Note: the PDK is modified. The flow below ran on ASAP7 with modified .lib files, in which the cells' delays, pin capacitances and power were randomly rescaled. The results are therefore not those of the original ASAP7. The other PDK files (.lef, .gds, wire RC) are unchanged.

<file path="src/rtl/l2_cache_ctrl.sv">
// ============================================================================
// Module   : l2_cache_ctrl
// Summary  : Single-ported L2 lookup/fill controller. It handles read hits and
//            read-miss fills, and uses write-through, no-allocate writes.
// Revision : 1.0  initial release
// ============================================================================
`default_nettype none

module l2_cache_ctrl #(
    parameter int BLOCK_SIZE = 128,
    parameter int TAG_SIZE   = 7,
    parameter int IDX_SIZE   = 8
) (
    input  logic                         clk_i,
    input  logic                         rst_ni,

    input  logic                         req_valid_i,
    output logic                         req_ready_o,
    input  logic [TAG_SIZE+IDX_SIZE-1:0] req_addr_i,
    input  logic                         req_we_i,
    input  logic [BLOCK_SIZE-1:0]        req_wdata_i,
    input  logic [BLOCK_SIZE/8-1:0]      req_be_i,

    output logic                         resp_valid_o,
    output logic [BLOCK_SIZE-1:0]        resp_data_o,
    output logic                         resp_hit_o,

    output logic [TAG_SIZE+IDX_SIZE-1:0] arr_tag_and_idx_o,
    output logic                         arr_we_o,
    output logic [BLOCK_SIZE/8-1:0]      arr_be_o,
    output logic [BLOCK_SIZE-1:0]        arr_block_o,
    input  logic [BLOCK_SIZE-1:0]        arr_block_i,
    input  logic                         arr_valid_i,
    input  logic [TAG_SIZE-1:0]          arr_tag_i,

    output logic                         mem_req_valid_o,
    input  logic                         mem_req_ready_i,
    output logic [TAG_SIZE+IDX_SIZE-1:0] mem_addr_o,
    output logic                         mem_we_o,
    output logic [BLOCK_SIZE-1:0]        mem_wdata_o,
    output logic [BLOCK_SIZE/8-1:0]      mem_be_o,
    input  logic                         mem_resp_valid_i,
    input  logic [BLOCK_SIZE-1:0]        mem_resp_data_i,

    output logic [15:0]                  hit_cnt_o,
    output logic [15:0]                  miss_cnt_o
);

    localparam int ADDR_W = TAG_SIZE + IDX_SIZE;
    localparam int BE_W   = BLOCK_SIZE / 8;

    typedef enum logic [2:0] {
        S_IDLE     = 3'd0,
        S_LOOKUP   = 3'd1,
        S_COMPARE  = 3'd2,
        S_MEM_REQ  = 3'd3,
        S_MEM_WAIT = 3'd4,
        S_FILL     = 3'd5,
        S_RESP     = 3'd6
    } state_t;

    state_t                r_state;
    logic [ADDR_W-1:0]     r_addr;
    logic                  r_we;
    logic [BLOCK_SIZE-1:0] r_wdata;
    logic [BE_W-1:0]       r_be;
    logic [BLOCK_SIZE-1:0] r_block;
    logic                  r_req_ready;
    logic                  r_resp_valid;
    logic                  r_resp_hit;
    logic                  r_mem_req_valid;
    logic [15:0]           r_hit_cnt;
    logic [15:0]           r_miss_cnt;

    logic [TAG_SIZE-1:0]   w_cap_tag;
    logic                  w_hit;
    logic                  w_arr_wr_hit;
    logic                  w_fill;

    assign w_cap_tag    = r_addr[ADDR_W-1:IDX_SIZE];
    assign w_hit        = arr_valid_i && (arr_tag_i == w_cap_tag);
    assign w_arr_wr_hit = (r_state == S_COMPARE) && r_we && w_hit;
    assign w_fill       = (r_state == S_FILL);

    always_ff @(posedge clk_i or negedge rst_ni) begin
        if (!rst_ni) begin
            r_state         <= S_IDLE;
            r_addr          <= '0;
            r_we            <= 1'b0;
            r_wdata         <= '0;
            r_be            <= '0;
            r_block         <= '0;
            r_req_ready     <= 1'b0;
            r_resp_valid    <= 1'b0;
            r_resp_hit      <= 1'b0;
            r_mem_req_valid <= 1'b0;
            r_hit_cnt       <= 16'd0;
            r_miss_cnt      <= 16'd0;
        end else begin
            case (r_state)
                S_IDLE: begin
                    if (r_req_ready && req_valid_i) begin
                        r_addr      <= req_addr_i;
                        r_we        <= req_we_i;
                        r_wdata     <= req_wdata_i;
                        r_be        <= req_be_i;
                        r_req_ready <= 1'b0;
                        r_state     <= S_LOOKUP;
                    end else begin
                        r_req_ready <= 1'b1;
                    end
                end
                S_LOOKUP: begin
                    r_state <= S_COMPARE;
                end
                S_COMPARE: begin
                    r_resp_hit <= w_hit;
                    if (w_hit) begin
                        if (r_hit_cnt != 16'hFFFF) begin
                            r_hit_cnt <= r_hit_cnt + 16'd1;
                        end
                    end else if (r_miss_cnt != 16'hFFFF) begin
                        r_miss_cnt <= r_miss_cnt + 16'd1;
                    end
                    if (w_hit && !r_we) begin
                        r_block      <= arr_block_i;
                        r_resp_valid <= 1'b1;
                        r_state      <= S_RESP;
                    end else begin
                        r_mem_req_valid <= 1'b1;
                        r_state         <= S_MEM_REQ;
                    end
                end
                S_MEM_REQ: begin
                    if (mem_req_ready_i) begin
                        r_mem_req_valid <= 1'b0;
                        if (r_we) begin
                            r_resp_valid <= 1'b1;
                            r_state      <= S_RESP;
                        end else begin
                            r_state <= S_MEM_WAIT;
                        end
                    end
                end
                S_MEM_WAIT: begin
                    if (mem_resp_valid_i) begin
                        r_block <= mem_resp_data_i;
                        r_state <= S_FILL;
                    end
                end
                S_FILL: begin
                    r_resp_valid <= 1'b1;
                    r_state      <= S_RESP;
                end
                S_RESP: begin
                    r_resp_valid <= 1'b0;
                    r_req_ready  <= 1'b1;
                    r_state      <= S_IDLE;
                end
                default: begin
                    r_resp_valid    <= 1'b0;
                    r_mem_req_valid <= 1'b0;
                    r_state         <= S_IDLE;
                end
            endcase
        end
    end

    assign req_ready_o       = r_req_ready;
    assign resp_valid_o      = r_resp_valid;
    assign resp_data_o       = r_block;
    assign resp_hit_o        = r_resp_hit;

    // The array port only writes on a write hit (during COMPARE) or on a fill.
    assign arr_tag_and_idx_o = r_addr;
    assign arr_we_o          = w_arr_wr_hit || w_fill;
    assign arr_be_o          = w_fill ? {BE_W{1'b1}} : (w_arr_wr_hit ? r_be : '0);
    assign arr_block_o       = w_fill ? r_block : (w_arr_wr_hit ? r_wdata : '0);

    assign mem_req_valid_o   = r_mem_req_valid;
    assign mem_addr_o        = r_addr;
    assign mem_we_o          = r_we;
    assign mem_wdata_o       = r_wdata;
    assign mem_be_o          = r_be;

    assign hit_cnt_o         = r_hit_cnt;
    assign miss_cnt_o        = r_miss_cnt;

endmodule

`default_nettype wire

</file>
<file path="config.mk">
export PLATFORM = asap7
export DESIGN_NAME = l2_cache_ctrl
export DESIGN_NICKNAME = d
export VERILOG_FILES = /design/src/rtl/l2_cache_ctrl.sv
export SDC_FILE = /design/constraint.sdc
export NUM_CORES = 1
export LEC_CHECK = 0
export BC_NLDM_LIB_FILES = /design/modified/asap7sc7p5t_AO_RVT_FF_nldm_211120.lib /design/modified/asap7sc7p5t_INVBUF_RVT_FF_nldm_220122.lib /design/modified/asap7sc7p5t_OA_RVT_FF_nldm_211120.lib /design/modified/asap7sc7p5t_SIMPLE_RVT_FF_nldm_211120.lib /design/modified/asap7sc7p5t_SEQ_RVT_FF_nldm_220123.lib
export BUFFER_PORTS_ARGS = -buffer_cell BUFx3_ASAP7_75t_R
export CAP_MARGIN = 20
export CORE_AREA = 1.5 1.5 29.7 29.9
export CORNER = BC
export DETAILED_ROUTE_END_ITERATION = 7
export DIE_AREA = 0 0 31.2 31.4
export GPL_TIMING_DRIVEN = 1
export PLACE_DENSITY = 0.56
export SLEW_MARGIN = 20
export SYNTH_ARGS = -nofsm -noshare
export SYNTH_HDL_FRONTEND = slang
export SYNTH_SLANG_ARGS = --single-unit
</file>
<file path="constraint.sdc">
# times in ps, capacitances in fF
create_clock -name clk_i -period 493 [get_ports clk_i]
set_clock_uncertainty 15 [all_clocks]
set_input_delay 98.6 -clock clk_i [delete_from_list [all_inputs] [get_ports clk_i]]
set_output_delay 98.6 -clock clk_i [all_outputs]
set_load 2 [all_outputs]
</file>
<file path="asap7_excerpts/config.mk">
# From asap7/config.mk (excerpt)
# A value set with ?= is a default, which the design's own settings replace.
export DONT_USE_CELLS          = *x1p*_ASAP7* *xp*_ASAP7*
export DONT_USE_CELLS          += SDF* ICG*
export IO_PLACER_H             ?= M4
export IO_PLACER_V             ?= M5
export PLACE_DENSITY ?= 0.60
export MIN_ROUTING_LAYER       ?= M2
export MIN_CLK_ROUTING_LAYER   ?= M4
export MAX_ROUTING_LAYER       ?= M7
</file>
<file path="asap7_excerpts/tech.lef">
# From asap7/lef/asap7_tech_1x_201209.lef (excerpt)
LAYER M2
  TYPE ROUTING ;
  DIRECTION HORIZONTAL ;
  WIDTH 0.018 ;
  PITCH 0.045 0.036 ;
END M2
LAYER M3
  TYPE ROUTING ;
  DIRECTION VERTICAL ;
  PITCH 0.036 ;
  WIDTH 0.018 ;
END M3
LAYER M4
  TYPE ROUTING ;
  DIRECTION HORIZONTAL ;
  PITCH 0.048 ;
  WIDTH 0.024 ;
END M4
LAYER M5
  TYPE ROUTING ;
  DIRECTION VERTICAL ;
  PITCH 0.048 ;
  WIDTH 0.024 ;
END M5
LAYER M6
  TYPE ROUTING ;
  DIRECTION HORIZONTAL ;
  PITCH 0.064 ;
  WIDTH 0.032 ;
END M6
LAYER M7
  TYPE ROUTING ;
  DIRECTION VERTICAL ;
  PITCH 0.064 ;
  WIDTH 0.032 ;
  TYPE ROUTING ;
  DIRECTION VERTICAL ;
END M7
# From asap7/lef/asap7sc7p5t_28_R_1x_220121a.lef (excerpt)
SITE asap7sc7p5t
  CLASS CORE ;
  SIZE 0.054 BY 0.270 ;
END asap7sc7p5t
</file>
<file path="asap7_excerpts/setRC.tcl">
# From asap7/setRC.tcl (excerpt)
# Resistance in kohm and capacitance in fF, per um of wire. Final timing uses extracted values instead.
set_layer_rc -layer M2 -resistance 4.62311E-02 -capacitance 1.84542E-01
set_layer_rc -layer M3 -resistance 3.63251E-02 -capacitance 1.53955E-01
set_layer_rc -layer M4 -resistance 2.03083E-02 -capacitance 1.89434E-01
set_layer_rc -layer M5 -resistance 1.93005E-02 -capacitance 1.71593E-01
set_layer_rc -layer M6 -resistance 1.18619E-02 -capacitance 1.76146E-01
set_layer_rc -layer M7 -resistance 1.25311E-02 -capacitance 1.47030E-01
set_wire_rc -signal -resistance 3.23151E-02 -capacitance 1.73323E-01
set_wire_rc -clock -resistance 5.13971E-02 -capacitance 1.44549E-01
</file>
<file path="asap7_excerpts/modified/cells.lib">
/* Modified .lib (not the original ASAP7 values) */
/* Excerpt of the modified library that the flow read. It holds, for a selection of cell families,
   the type with the most instances after synthesis (run 1). It also covers part of the worst setup
   path after layout (run 1). Delay tables are given for some arcs of that path, cut to the rows and
   columns near its slews and loads. Of an arc's conditions, only those that set its delay on the
   path are kept. The other tables are samples, cut to their first index points. Units and nominal
   conditions, the same in each file, are given once. Other cells, attributes and tables are
   omitted. */
/* /design/modified/asap7sc7p5t_AO_RVT_FF_nldm_211120.lib (modified) */
library (asap7sc7p5t_AO_RVT_FF_nldm_211120) {
  delay_model : table_lookup;
  capacitive_load_unit (1,ff);
  leakage_power_unit : "1pW";
  time_unit : "1ps";
  voltage_unit : "1V";
  nom_voltage : 0.77;
  lu_table_template (delay_template_7x7_x1) {
    variable_1 : input_net_transition;
    variable_2 : total_output_net_capacitance;
  }
  power_lut_template (power_template_7x7_x1) {
    variable_1 : input_transition_time;
    variable_2 : total_output_net_capacitance;
  }
  cell (AO21x1_ASAP7_75t_R) {
    area : 0.08748;
    leakage_power () {
      value : 134.505;
    }
    pin (Y) {
      direction : output;
      function : "(A1 * A2) + (B)";
      max_capacitance : 46.08;
      timing () {
        related_pin : "A1";
        timing_sense : positive_unate;
        timing_type : combinational;
        cell_rise (delay_template_7x7_x1) {
          index_1 ("5, 10, 20");
          index_2 ("0.72, 1.44");
          values ( \
            "20.9194, 24.7785", \
            "22.4089, 26.2744", \
            "24.8751, 28.8113" \
          );
        }
      }
      internal_power () {
        related_pin : "B";
        when : "(!A1 * !A2)";
        rise_power (power_template_7x7_x1) {
          index_1 ("5, 10, 20");
          index_2 ("0.72, 1.44, 2.88");
          values ( \
            "0.112107, 0.117381, 0.121954", \
            "0.106724, 0.111064, 0.115798", \
            "0.103572, 0.107506, 0.112505" \
          );
        }
      }
    }
    pin (A1) {
      direction : input;
      capacitance : 0.911412;
    }
    pin (A2) {
      direction : input;
      capacitance : 0.932234;
    }
    pin (B) {
      direction : input;
      capacitance : 0.932661;
    }
  }
}
/* /design/modified/asap7sc7p5t_INVBUF_RVT_FF_nldm_220122.lib (modified) */
library (asap7sc7p5t_INVBUF_RVT_FF_nldm_211120) {
  lu_table_template (delay_template_7x7_x1) {
    variable_1 : input_net_transition;
    variable_2 : total_output_net_capacitance;
  }
  cell (BUFx12f_ASAP7_75t_R) {
    area : 0.26244;
    pin (Y) {
      direction : output;
      function : "A";
      max_capacitance : 368.64;
      timing () {
        related_pin : "A";
        timing_sense : positive_unate;
        timing_type : combinational;
        cell_fall (delay_template_7x7_x1) {
          index_1 ("10, 20, 40, 80, 160");
          index_2 ("11.52, 23.04, 46.08");
          values ( \
            "21.3761, 25.3994, 32.4963", \
            "25.5182, 29.5653, 36.6815", \
            "31.6145, 35.7956, 43.0358", \
            "40.1755, 44.5901, 52.0481", \
            "52.261, 56.9925, 64.7255" \
          );
        }
      }
    }
    pin (A) {
      direction : input;
      capacitance : 2.80989;
    }
  }
  cell (BUFx2_ASAP7_75t_R) {
    area : 0.0729;
    leakage_power () {
      value : 66.9735;
    }
    pin (Y) {
      direction : output;
      function : "A";
      max_capacitance : 92.16;
    }
    pin (A) {
      direction : input;
      capacitance : 0.623205;
    }
  }
  cell (BUFx3_ASAP7_75t_R) {
    area : 0.08748;
    pin (Y) {
      direction : output;
      function : "A";
      max_capacitance : 92.16;
      timing () {
        related_pin : "A";
        timing_sense : positive_unate;
        timing_type : combinational;
        cell_rise (delay_template_7x7_x1) {
          index_1 ("20, 40");
          index_2 ("1.44, 2.88, 5.76");
          values ( \
            "21.6809, 23.9682, 27.9403", \
            "26.5739, 28.946, 32.9629" \
          );
        }
      }
    }
    pin (A) {
      direction : input;
      capacitance : 0.748994;
    }
  }
  cell (INVx1_ASAP7_75t_R) {
    area : 0.04374;
    leakage_power () {
      value : 41.4226;
    }
    pin (Y) {
      direction : output;
      function : "!A";
      max_capacitance : 46.08;
      timing () {
        related_pin : "A";
        timing_sense : negative_unate;
        timing_type : combinational;
        cell_rise (delay_template_7x7_x1) {
          index_1 ("5, 10");
          index_2 ("0.72, 1.44");
          values ( \
            "5.50842, 7.60293", \
            "7.07598, 9.38648" \
          );
        }
      }
    }
    pin (A) {
      direction : input;
      capacitance : 0.670042;
    }
  }
}
/* /design/modified/asap7sc7p5t_OA_RVT_FF_nldm_211120.lib (modified) */
library (asap7sc7p5t_OA_RVT_FF_nldm_211120) {
  lu_table_template (delay_template_7x7_x1) {
    variable_1 : input_net_transition;
    variable_2 : total_output_net_capacitance;
  }
  power_lut_template (power_template_7x7_x1) {
    variable_1 : input_transition_time;
    variable_2 : total_output_net_capacitance;
  }
  cell (OAI22x1_ASAP7_75t_R) {
    area : 0.1458;
    leakage_power () {
      value : 128.483;
    }
    pin (Y) {
      direction : output;
      function : "(!A1 * !A2) + (!B1 * !B2)";
      max_capacitance : 46.08;
      timing () {
        related_pin : "B1";
        timing_sense : negative_unate;
        timing_type : combinational;
        when : "(A1 * A2 * !B2)";
        cell_rise (delay_template_7x7_x1) {
          index_1 ("10, 20");
          index_2 ("0.72, 1.44");
          values ( \
            "13.1251, 15.5305", \
            "15.7234, 18.3876" \
          );
        }
      }
      internal_power () {
        related_pin : "B2";
        when : "(!A1 * A2 * !B1)";
        rise_power (power_template_7x7_x1) {
          index_1 ("5, 10");
          index_2 ("0.72, 1.44");
          values ( \
            "0.539378, 0.54081", \
            "0.530136, 0.530578" \
          );
        }
      }
    }
    pin (A1) {
      direction : input;
      capacitance : 1.7246;
    }
    pin (A2) {
      direction : input;
      capacitance : 1.92267;
    }
    pin (B1) {
      direction : input;
      capacitance : 1.59032;
    }
    pin (B2) {
      direction : input;
      capacitance : 1.79893;
    }
  }
}
/* /design/modified/asap7sc7p5t_SIMPLE_RVT_FF_nldm_211120.lib (modified) */
library (asap7sc7p5t_SIMPLE_RVT_FF_nldm_250407) {
  lu_table_template (delay_template_7x7) {
    variable_1 : input_net_transition;
    variable_2 : total_output_net_capacitance;
  }
  cell (AND3x1_ASAP7_75t_R) {
    area : 0.08748;
    cell_leakage_power : 83.1822;
    leakage_power () {
      value : 83.1822;
    }
    pin (Y) {
      direction : output;
      function : "(A * B * C)";
      max_capacitance : 46.08;
      timing () {
        related_pin : "A";
        timing_sense : positive_unate;
        timing_type : combinational;
        cell_rise (delay_template_7x7) {
          index_1 ("5, 10, 20");
          index_2 ("0.72, 1.44, 2.88");
          values ( \
            "21.8068, 25.3509, 31.4028", \
            "23.5453, 27.0697, 33.1122", \
            "26.9914, 30.5343, 36.5958" \
          );
        }
      }
    }
    pin (A) {
      direction : input;
      capacitance : 0.666388;
    }
    pin (B) {
      direction : input;
      capacitance : 0.624696;
    }
    pin (C) {
      direction : input;
      capacitance : 0.658325;
    }
  }
  cell (NAND2x1_ASAP7_75t_R) {
    area : 0.08748;
    cell_leakage_power : 67.9112;
    leakage_power () {
      value : 67.9112;
    }
    pin (Y) {
      direction : output;
      function : "(!A) + (!B)";
      max_capacitance : 46.08;
      timing () {
        related_pin : "A";
        timing_sense : negative_unate;
        timing_type : combinational;
        cell_rise (delay_template_7x7) {
          index_1 ("5, 10");
          index_2 ("0.72, 1.44");
          values ( \
            "12.9507, 16.2945", \
            "15.6879, 19.0517" \
          );
        }
      }
    }
    pin (A) {
      direction : input;
      capacitance : 1.40267;
    }
    pin (B) {
      direction : input;
      capacitance : 1.40471;
    }
  }
  cell (NOR2x1_ASAP7_75t_R) {
    area : 0.08748;
    cell_leakage_power : 37.157;
    leakage_power () {
      value : 37.157;
    }
    pin (Y) {
      direction : output;
      function : "(!A * !B)";
      max_capacitance : 46.08;
      timing () {
        related_pin : "A";
        timing_sense : negative_unate;
        timing_type : combinational;
        cell_rise (delay_template_7x7) {
          index_1 ("5, 10, 20");
          index_2 ("0.72, 1.44");
          values ( \
            "8.92376, 11.4083", \
            "10.5267, 13.0905", \
            "12.5917, 15.6485" \
          );
        }
      }
    }
    pin (A) {
      direction : input;
      capacitance : 1.06765;
    }
    pin (B) {
      direction : input;
      capacitance : 1.08211;
    }
  }
  cell (OR3x1_ASAP7_75t_R) {
    area : 0.08748;
    cell_leakage_power : 74.2628;
    leakage_power () {
      value : 74.2628;
    }
    pin (Y) {
      direction : output;
      function : "(A) + (B) + (C)";
      max_capacitance : 46.08;
    }
    pin (A) {
      direction : input;
      capacitance : 0.784434;
    }
    pin (B) {
      direction : input;
      capacitance : 0.735824;
    }
    pin (C) {
      direction : input;
      capacitance : 0.775522;
    }
  }
  cell (OR4x2_ASAP7_75t_R) {
    area : 0.11664;
    pin (Y) {
      direction : output;
      function : "(A) + (B) + (C) + (D)";
      max_capacitance : 92.16;
      timing () {
        related_pin : "A";
        timing_sense : positive_unate;
        timing_type : combinational;
        cell_fall (delay_template_7x7) {
          index_1 ("10, 20, 40");
          index_2 ("1.44, 2.88, 5.76");
          values ( \
            "47.7619, 53.1694, 61.8217", \
            "52.0649, 57.457, 66.116", \
            "61.3488, 66.7517, 75.3472" \
          );
        }
      }
    }
    pin (A) {
      direction : input;
      capacitance : 0.788344;
    }
    pin (B) {
      direction : input;
      capacitance : 0.736764;
    }
    pin (C) {
      direction : input;
      capacitance : 0.73402;
    }
    pin (D) {
      direction : input;
      capacitance : 0.755658;
    }
  }
  cell (TIEHIx1_ASAP7_75t_R) {
    area : 0.04374;
    cell_leakage_power : 1.09835;
    leakage_power () {
      value : 1.09835;
    }
    pin (H) {
      direction : output;
      function : "1";
    }
  }
  cell (XNOR2x2_ASAP7_75t_R) {
    area : 0.16038;
    cell_leakage_power : 189.869;
    leakage_power () {
      value : 189.869;
    }
    pin (Y) {
      direction : output;
      function : "(A * B) + (!A * !B)";
      max_capacitance : 92.16;
      timing () {
        related_pin : "B";
        timing_sense : negative_unate;
        timing_type : combinational;
        when : "!A";
        cell_fall (delay_template_7x7) {
          index_1 ("20, 40, 80");
          index_2 ("1.44, 2.88");
          values ( \
            "40.1221, 43.8789", \
            "43.9543, 47.6766", \
            "49.3187, 53.0129" \
          );
        }
      }
    }
    pin (A) {
      direction : input;
      capacitance : 1.2554;
    }
    pin (B) {
      direction : input;
      capacitance : 1.17663;
    }
  }
}
/* /design/modified/asap7sc7p5t_SEQ_RVT_FF_nldm_220123.lib (modified) */
library (asap7sc7p5t_SEQ_RVT_FF_nldm_220123) {
  lu_table_template (delay_template_7x7) {
    variable_1 : input_net_transition;
    variable_2 : total_output_net_capacitance;
  }
  power_lut_template (passive_power_template_7x1) {
    variable_1 : input_transition_time;
  }
  cell (DFFASRHQNx1_ASAP7_75t_R) {
    area : 0.37908;
    leakage_power () {
      value : 184.951;
    }
    pin (QN) {
      direction : output;
      function : "IQN";
      max_capacitance : 46.08;
      timing () {
        related_pin : "CLK";
        timing_sense : non_unate;
        timing_type : rising_edge;
        cell_rise (delay_template_7x7) {
          index_1 ("20, 40, 80");
          index_2 ("1.44, 2.88");
          values ( \
            "51.4156, 58.1223", \
            "55.9313, 62.6398", \
            "61.8539, 68.5583" \
          );
        }
      }
    }
    pin (CLK) {
      direction : input;
      capacitance : 0.72957;
      internal_power () {
        when : "(!D * !RESETN * !SETN * !QN)";
        rise_power (passive_power_template_7x1) {
          index_1 ("5, 10, 20");
          values ( \
            "0.44823, 0.441744, 0.435462" \
          );
        }
      }
    }
    pin (D) {
      direction : input;
      capacitance : 0.903972;
    }
    pin (RESETN) {
      direction : input;
      capacitance : 1.16422;
    }
    pin (SETN) {
      direction : input;
      capacitance : 1.68847;
    }
    ff (IQN,IQNN) {
      clear : "!SETN";
      clocked_on : "CLK";
      next_state : "!D";
      preset : "!RESETN";
    }
  }
}
</file>
The following results are with the modified .lib, not the original.
The excerpt's cells in the synthesized netlist (run 1)

Cells by type:

| library cell     | number | area (µm²) |
|---|---|---|
| INVx1            | 328    | 14.347 |
| DFFASRHQNx1      | 327    | 123.959 |
| AO21x1           | 295    | 25.807 |
| AND3x1           | 166    | 14.522 |
| BUFx2            | 146    | 10.643 |
| OAI22x1          | 128    | 18.662 |
| XNOR2x2          | 26     | 4.170 |
| OR3x1            | 18     | 1.575 |
| BUFx3            | 11     | 0.962 |
| BUFx12f          | 6      | 1.575 |
| NAND2x1          | 5      | 0.437 |
| NOR2x1           | 5      | 0.437 |
| OR4x2            | 1      | 0.117 |
| TIEHIx1          | 1      | 0.044 |
| other types (20) | 223    | 25.821 |
| all cells        | 1686   | 243.078 |

Slew, load and delay along the final worst setup path (run 1)

Extracted parasitics: loads include the wires, and delays are computed at the effective capacitance, not at the whole load.

Path type: register to output
Clock arrival at the launching flip-flop: 102.5 ps

Arc by arc:

| library cell | arc       | edges        | input wire delay (ps) | input transition (ps) | output load (fF) | cell delay (ps) | output arrival (ps) |
|---|---|---|---|---|---|---|---|
| DFFASRHQNx1  | CLK -> QN | rise -> rise | 0.0                   | 24.4                  | 2.35             | 56.5            | 159.1 |
| XNOR2x2      | B -> Y    | rise -> fall | 0.3                   | 28.2                  | 0.98             | 40.5            | 199.9 |
| OR4x1        | D -> Y    | fall -> fall | 0.1                   | 10.8                  | 2.55             | 54.0            | 253.9 |
| OR4x2        | A -> Y    | fall -> fall | 0.5                   | 32.6                  | 2.23             | 60.8            | 315.3 |
| OR2x6        | A -> Y    | fall -> fall | 0.1                   | 24.6                  | 19.73            | 51.7            | 367.1 |
| BUFx12f      | A -> Y    | fall -> fall | 6.9                   | 48.9                  | 16.90            | 33.7            | 407.6 |
| BUFx12f      | A -> Y    | fall -> fall | 6.3                   | 27.5                  | 12.07            | 27.5            | 441.5 |
| OAI22x1      | B1 -> Y   | fall -> rise | 1.5                   | 15.1                  | 1.12             | 15.8            | 458.8 |
| BUFx3        | A -> Y    | rise -> rise | 0.2                   | 30.0                  | 2.56             | 25.8            | 484.7 |

Arrival time: 485.1 ps
Data required time: 379.4 ps
Setup slack: -105.7 ps

The following results are with the modified .lib, not the original.
==> results of run 1 <==
[power breakdown]
| part | switching, W | internal, W | total (W) |
|---|---|---|---|
| registers | 0.000499 | 0.00209 | 0.00259 |
| logic | 0.00159 | 0.00166 | 0.00325 |
| clock network | 0.000480 | 0.000684 | 0.00116 |
| total | 0.00257 | 0.00444 | 0.00701 |
[Yosys cell counts, types with 7 or more instances]
master / number
INVx1: 328
DFFASRHQNx1: 327
AO21x1: 295
AND3x1: 166
BUFx2: 146
AO32x1: 128
OAI22x1: 128
XNOR2x2: 26
OAI21x1: 21
OR3x1: 18
OR4x1: 17
BUFx3: 11
OA21x2: 11
OR2x2: 8
OR5x1: 7
[kinds of logic after synthesis]
kind of cell,count (synthesis),synth area share
AO/OA/AOI/OAI,597,0.267
XOR/XNOR,31,0.0205
buffers and inverters,493,0.114
flip-flops,327,0.510
other,1,0.000180
AND/OR/NAND/NOR,237,0.0882
[layer usage]
layer	vias to the layer above	track usage	routed length (um)
M6	6	0	0
M1	7914	-	-
M4	583	0.0806	1780
M2	12800	0.265	3610
M5	10	0.0572	872
M7	-	0	0
M3	2197	0.232	4690
[cell type report]
type                            count  area (um^2)  share of cell area
Sequential cell                   327          124               0.347
Timing Repair Buffer             1027         95.8               0.268
Multi-Input combinational cell    866         92.2               0.258
Inverter                          329         14.4              0.0403
Tie cell                          327         14.3              0.0400
Tap cell                          261         7.61              0.0213
Clock buffer                       28         7.55              0.0211
Clock inverter                      7         1.33             0.00371
[worst min-delay path, delay by kind of cell]
kind            cells  cell delay, ps
compound gates      1              24
simple gates        1              15
buf+inv             1              13
[worst max-delay path by stage]
| stage | startpoint | end | slack (ps) | cells past startpoint |
|---|---|---|---|---|
| detailed placement | arr_tag_i[1] | arr_block_o[30] | -57 | 9 |
| CTS | arr_tag_and_idx_o[9]$_DFFE_PN0P_ | arr_block_o[5] | -104 | 8 |
| global route | arr_tag_and_idx_o[9]$_DFFE_PN0P_ | arr_block_o[67] | -112 | 8 |
| global placement | arr_tag_i[1] | arr_block_o[30] | -56 | 9 |
| floorplan | arr_tag_i[1] | arr_block_o[100] | -19 | 8 |
| finish | arr_tag_and_idx_o[14]$_DFFE_PN0P_ | arr_block_o[67] | -106 | 8 |
[cell usage in the layout (no fill, tap or decap), drive strengths merged, types with 6 or more instances in the layout]
master     synthesis  layout
BUF              164    1055
INV              329     333
DFFASRHQN        327     327
TIEHI              1     327
AO21             295     295
AND3             166     166
OAI22            128     128
AO32             128     128
XNOR2             26      26
OAI21             21      21
OR4               18      18
OR3               18      18
OA21              11      11
OR2                8       9
OR5                7       7
AOI21              6       6
[stage by stage]
step            util  setup slack (ps)
6_report       0.451              -106
3_3_place_gp   0.434             -55.9
3_5_place_dp   0.434             -56.9
2_1_floorplan      -             -18.6
4_1_cts        0.450              -104
5_1_grt        0.451              -112
[state kept, by name, indices dropped and copies added (netlist names)]
register	flops
mem_wdata_o	128
resp_data_o	128
resp_valid_o	1
miss_cnt_o	16
hit_cnt_o	16
arr_tag_and_idx_o	15
mem_we_o	1
mem_req_valid_o	1
r_state	3
resp_hit_o	1
mem_be_o	16
req_ready_o	1
[timing repair]
| action | in CTS | in global routing |
|---|---|---|
| setup endpoints to repair | 145 | 145 |
| hold buffers | 3 | 1 |
| cloned | 3 | 0 |
| setup buffers | 2 | 3 |
| pin swaps | 4 | 2 |
| gates resized for setup | 36 | 11 |
| endpoints found under the hold margin | 41 | 6 |
==> summary.txt, run 1 <==
Detailed routing
  – DRT iter0 DRCs: 639
  – DRT Wirelength: 11000 um
  – Wire length per cell: 3.45 um
  – Vias/cell: 7.40
  – Drt first pass iters: 4
  – Antenna Nets Post-Route: 0
  – Vias: 23500
  – Post-route DRC: 0

Timing
  – Crit path time final: 599 ps
  – Unrepaired setup endpoints after global routing: true
  – Worst-margin pin slew: 201 ps
  – Hold slack: 12.9 ps
  – Slew margin rel.: 0.372
  – Setup Viol. Count Final: 145
  – Fin crit share: 1.21
  – Max Freq: 1.67 GHz
  – Post-route setup TNS: -13987 ps
  – Final Max Slew Viols: 0
  – Final hold violations: 0
  – Setup WS post-layout: -106 ps

Critical path
  – Crit path DAT: 485 ps
  – Crit path largest cell delay: 61 ps
  – Worst path bufs/invs: 3
  – CP Capture Type: output pin
  – Critical path cell sequence: XNOR2x2 > OR4x1 > OR4x2 > OR2x6 > BUFx12f > BUFx12f > OAI22x1 > BUFx3
  – Critical Path RT: 379 ps
  – R2r setup slk: 27 ps
  – Most used cell, CP: BUFx12f
  – Reg2reg end: resp_data_o[109]$_DFFE_PN0P_
  – Startpoint Class: flop
  – CP Class: reg -> out
  – Crit path max-delay family: simple AND/OR/NAND/NOR gates
  – Slowest cell on crit path: OR4x2
  – Reg2reg start: arr_tag_and_idx_o[11]$_DFFE_PN0P_
  – R2r worst-path depth: 9
  – Maximum fanout along the worst path: 7

Yosys
  – Share of flip-flops with an asynchronous set or reset: 1.00
  – Post-Syn Instances: 1686
  – Cell area after synthesis: 243 um^2
  – #FFs+latches synth: 327
  – Synth area leaders: DFFASRHQNx1 (51%), AO21x1 (11%), OAI22x1 (7.7%)
  – Synth warn: 1
  – Top-area cell type share of the netlist area: 0.510
  – Number of unique standard cell types used by synthesis: 34
  – Post-Syn Area per Cell: 0.144 um^2
  – Sequential area share after synthesis: 0.510
  – Most used DFF post-synth: DFFASRHQNx1
  – Cell taking the most area after synthesis: DFFASRHQNx1

Worst hold path
  – Hold Path Sink: mem_wdata_o[99]$_DFFE_PN0P_
  – WHS Path Cells: 3
  – Worst hold path type: in -> reg
  – Hold Startpoint: req_wdata_i[99]

Clocking
  – Num CTS Buffers: 20
  – Clock transition at path regs: 30 ps
  – Clock Sinks: 327
  – Clock Latency Late Sink: 104 ps
  – CTS HTree Levels: 1
  – TritonCTS clock tree: done
  – Clk buf depth: 3
  – CTS Root Cell: BUFx8

Finish
  – Inserted Diodes: 0
  – Area Growth Syn to Fin: 47.0%
  – Finished Layout Cells: 3172
  – Share of cells above drive strength 1: 0.388
  – Finished Cell Area: 357 um^2
  – FILL cells: 4030
  – Nets: 3327

Global routing
  – Largest net degree at the start of global routing: 86
  – Vias in the first global route: 20800
  – GRT Total Usage: 0.128
  – Global-route wire length before repair: 15000 um
  – Total congestion overflow: 0

Power
  – Leakage: 202 nW
  – Pwr Density: 19600 nW/um^2
  – Peak supply drop: 5.12 mV
  – Power Total: 0.00701 W

Floorplan
  – IO Count: 913
  – Core area: 792 um^2
  – Die ar.: 980 um^2
  – Die height: 31.4 um
  – Placement Rows: 104
  – Die width: 31.2 um
  – Initial Utilization: 0.307

Run status
  – Outcome: complete, but fails checks
  – Failing checks: negative setup slack

Place
  – Final RePlAce weighted congestion: 0.623
  – Inst Count DP: 3124
  – Final HPWL DP: 8890 um
  – Number of port buffers: 912
  – Post-DP Area: 344 um^2

Run
  – MaxCap Viol Count: 0
No activity file was read; power rests on OpenSTA's default activity.
==> run 2, diff against run 1 <==
Settings changed: ABC_CLOCK_PERIOD_IN_PS from default to 493, CORE_AREA 1.5 1.5 29.7 29.9 to 2.5 2.5 28.3 28.5, DIE_AREA 0 0 31.2 31.4 to 0 0 30.8 31, PLACE_DENSITY 0.56 to default, PLACE_DENSITY_LB_ADDON from default to 0.15.
The following results are with the modified .lib, not the original.
==> run 2 against run 1 <==
Net effect:
- sequential share of layout area up 0.061 points
- the run still ends with negative setup slack unresolved
- sequential cell count did not move
- setup slack better by 1.7 ps
- total power is 1.8% higher
- design area decreased by 0.18%
- combinational power is essentially flat
- register-to-register slack got worse by 11 ps
- clock power is 9% higher
- non-clock buffer count is 2 lower
- via count decreased by 0.10%
- critical path type unchanged
- core utilization grew 8.8 points
==> summary.txt, run 2 (synthesized netlist as in run 1, its figures left out) <==
Power
  – Sequential share of power: 0.363
  – Leakage: 201 nW
  – Switching Power: 0.00256 W
  – Pwr Density: 20000 nW/um^2
  – Clock power frac: 0.177
  – Int Pwr: 0.00457 W
  – Peak supply drop: 6.82 mV
  – Combinational power share: 0.460
  – Power Total: 0.00713 W
  – Switching Share: 0.359

Timing
  – Crit path time final: 597 ps
  – Setup WS post-layout: -104 ps
  – Post-route setup TNS: -13776 ps
  – Final Max Slew Viols: 0
  – Unrepaired setup endpoints after global routing: true
  – Setup Viol. Count Final: 145
  – Fin crit share: 1.21
  – Max Freq: 1.68 GHz
  – Worst-margin pin slew: 290 ps
  – Final hold violations: 0
  – Slew margin rel.: 0.0944
  – Hold slack: 8.18 ps

Floorplan
  – Die height: 31 um
  – Die width: 30.8 um
  – Placement Rows: 95
  – IO Count: 913
  – Initial Utilization: 0.368
  – Core area: 661 um^2
  – Die ar.: 955 um^2

Global routing
  – GRT Total Usage: 0.135
  – Vias in the first global route: 20900
  – Largest net degree at the start of global routing: 114
  – Global-route wire length before repair: 15400 um
  – Total congestion overflow: 0

Critical path
  – CP Class: reg -> out
  – Crit path max-delay family: simple AND/OR/NAND/NOR gates
  – Startpoint Class: flop
  – CP Capture Type: output pin
  – R2r worst-path depth: 7
  – Critical path cell sequence: XNOR2x2 > OR4x1 > OR4x2 > OR2x6 > BUFx3 > BUFx12f > OAI22x1 > BUFx3
  – Worst path bufs/invs: 3
  – Crit path depth: 8
  – Slowest cell on crit path: OR4x2
  – Most used cell, CP: BUFx3
  – Crit path DAT: 483 ps
  – Critical Path RT: 379 ps
  – Crit path largest cell delay: 60 ps
  – Maximum fanout along the worst path: 9

Finish
  – Nets: 3324
  – Area Growth Syn to Fin: 46.7%
  – FILL cells: 3519
  – Commonest non-fill, non-tap cells in the layout: BUFx3 (970), INVx1 (328), DFFASRHQNx1 (327), TIEHIx1 (327), AO21x1 (295)
  – Commonest non-fill, non-tap cell in the layout: BUFx3
  – Inserted Diodes: 0
  – Fin util: 0.540
  – Share of cells above drive strength 1: 0.387

Place
  – Post-placement setup slack: -59.2 ps
  – Number of port buffers: 912
  – Final RePlAce weighted congestion: 0.642
  – Final HPWL DP: 9360 um

Detailed routing
  – Post-route DRC: 0
  – Vias/cell: 7.46
  – DRT Wirelength: 11400 um
  – Drt first pass iters: 5
  – Vias: 23500
  – Wire length per cell: 3.62 um
  – DRT iter0 DRCs: 627
  – Antenna Nets Post-Route: 0

Worst hold path
  – Worst hold path type: in -> async

Clocking
  – Clk buf depth: 3
  – Clock Latency Late Sink: 103 ps
  – Clock Sinks: 327
  – Num CTS Buffers: 20
  – CTS Root Cell: BUFx8
  – TritonCTS clock tree: done
  – CTS HTree Levels: 1
  – Clock transition at path regs: 22 ps

Run
  – MaxCap Viol Count: 0

Run status
  – Outcome: complete, but fails checks
  – Failing checks: negative setup slack
run 2: cell count changes in the layout (fill, tap and decap cells not counted), moves of 2 or more:
cell | before | now
BUFx12f | 21 | 16
BUFx3 | 975 | 970
BUFx24 | 2 | 5
BUFx6f | 28 | 31
CKINVDCx5p33 | 3 | 0
BUFx12 | 3 | 5
BUFx16f | 19 | 21
INVx6 | 0 | 2
run 2: power groups by stage:
stage	Clock, W	Combinational (W)	Sequential (W)
after floorplan	0	0.00173	0.00253
after global placement	0	0.00325	0.00264
after detailed placement	0	0.00326	0.00262
after CTS	0.00127	0.00328	0.00258
after global routing	0.00130	0.00339	0.00261
final	0.00126	0.00328	0.00259
run 2: worst min-delay path: cells and delay by family:
kind / cells / cell delay, ps
buffers and inverters: 3 / 55
run 2: stage by stage:
step	cell area, um^2	std cells
5_1_grt	357	3146
3_3_place_gp	342	3092
4_1_cts	354	3137
6_report	357	3146
3_5_place_dp	342	3092
2_1_floorplan	257	2012
run 2: repair_timing:
item / 4_1_cts / 5_1_grt
setup endpoints to repair: 145 / 145
hold endpoints to repair: 30 / 1
pin swaps: 1 / 4
gates resized for setup: 17 / 24
cloned: 1 / 5
hold buffers: 3 / 1
setup buffers: 6 / 1
run 2: final timing paths:
check,from,end,slack (ps)
worst max-delay path,arr_tag_and_idx_o[9]$_DFFE_PN0P_,arr_block_o[1],-104
worst min-delay path,rst_ni,resp_data_o[16]$_DFFE_PN0P_,8
worst max register to register,r_state[1]$_DFFE_PN0P_,resp_data_o[113]$_DFFE_PN0P_,16
worst min register to register,mem_req_valid_o$_DFFE_PN0P_,mem_req_valid_o$_DFFE_PN0P_,35
max in group asynchronous,rst_ni,mem_wdata_o[85]$_DFFE_PN0P_,259
min in group clk_i,req_wdata_i[119],mem_wdata_o[119]$_DFFE_PN0P_,14
run 2: area by class of cell:
cell class                      instances  area [um^2]  share of cell area
Timing Repair Buffer                 1025         95.8               0.269
Clock buffer                           31         8.81              0.0247
Tap cell                              238         6.94              0.0195
Sequential cell                       327          124               0.348
Clock inverter                          4        0.379             0.00106
Multi-Input combinational cell        865         92.0               0.258
Inverter                              329         14.4              0.0404
Tie cell                              327         14.3              0.0401
run 2: metal layers:
metal / GRT usage / routed length, um / vias to the layer above / part of all wire
M1: - / - / 7907 / -
M2: 0.249 / 3370 / 12600 / 0.30
M3: 0.240 / 4730 / 2371 / 0.42
M4: 0.113 / 2180 / 602 / 0.19
M5: 0.0742 / 1120 / 6 / 0.098
M6: 0 / 4 / 0 / 0.00035
M7: 0 / 0 / - / 0
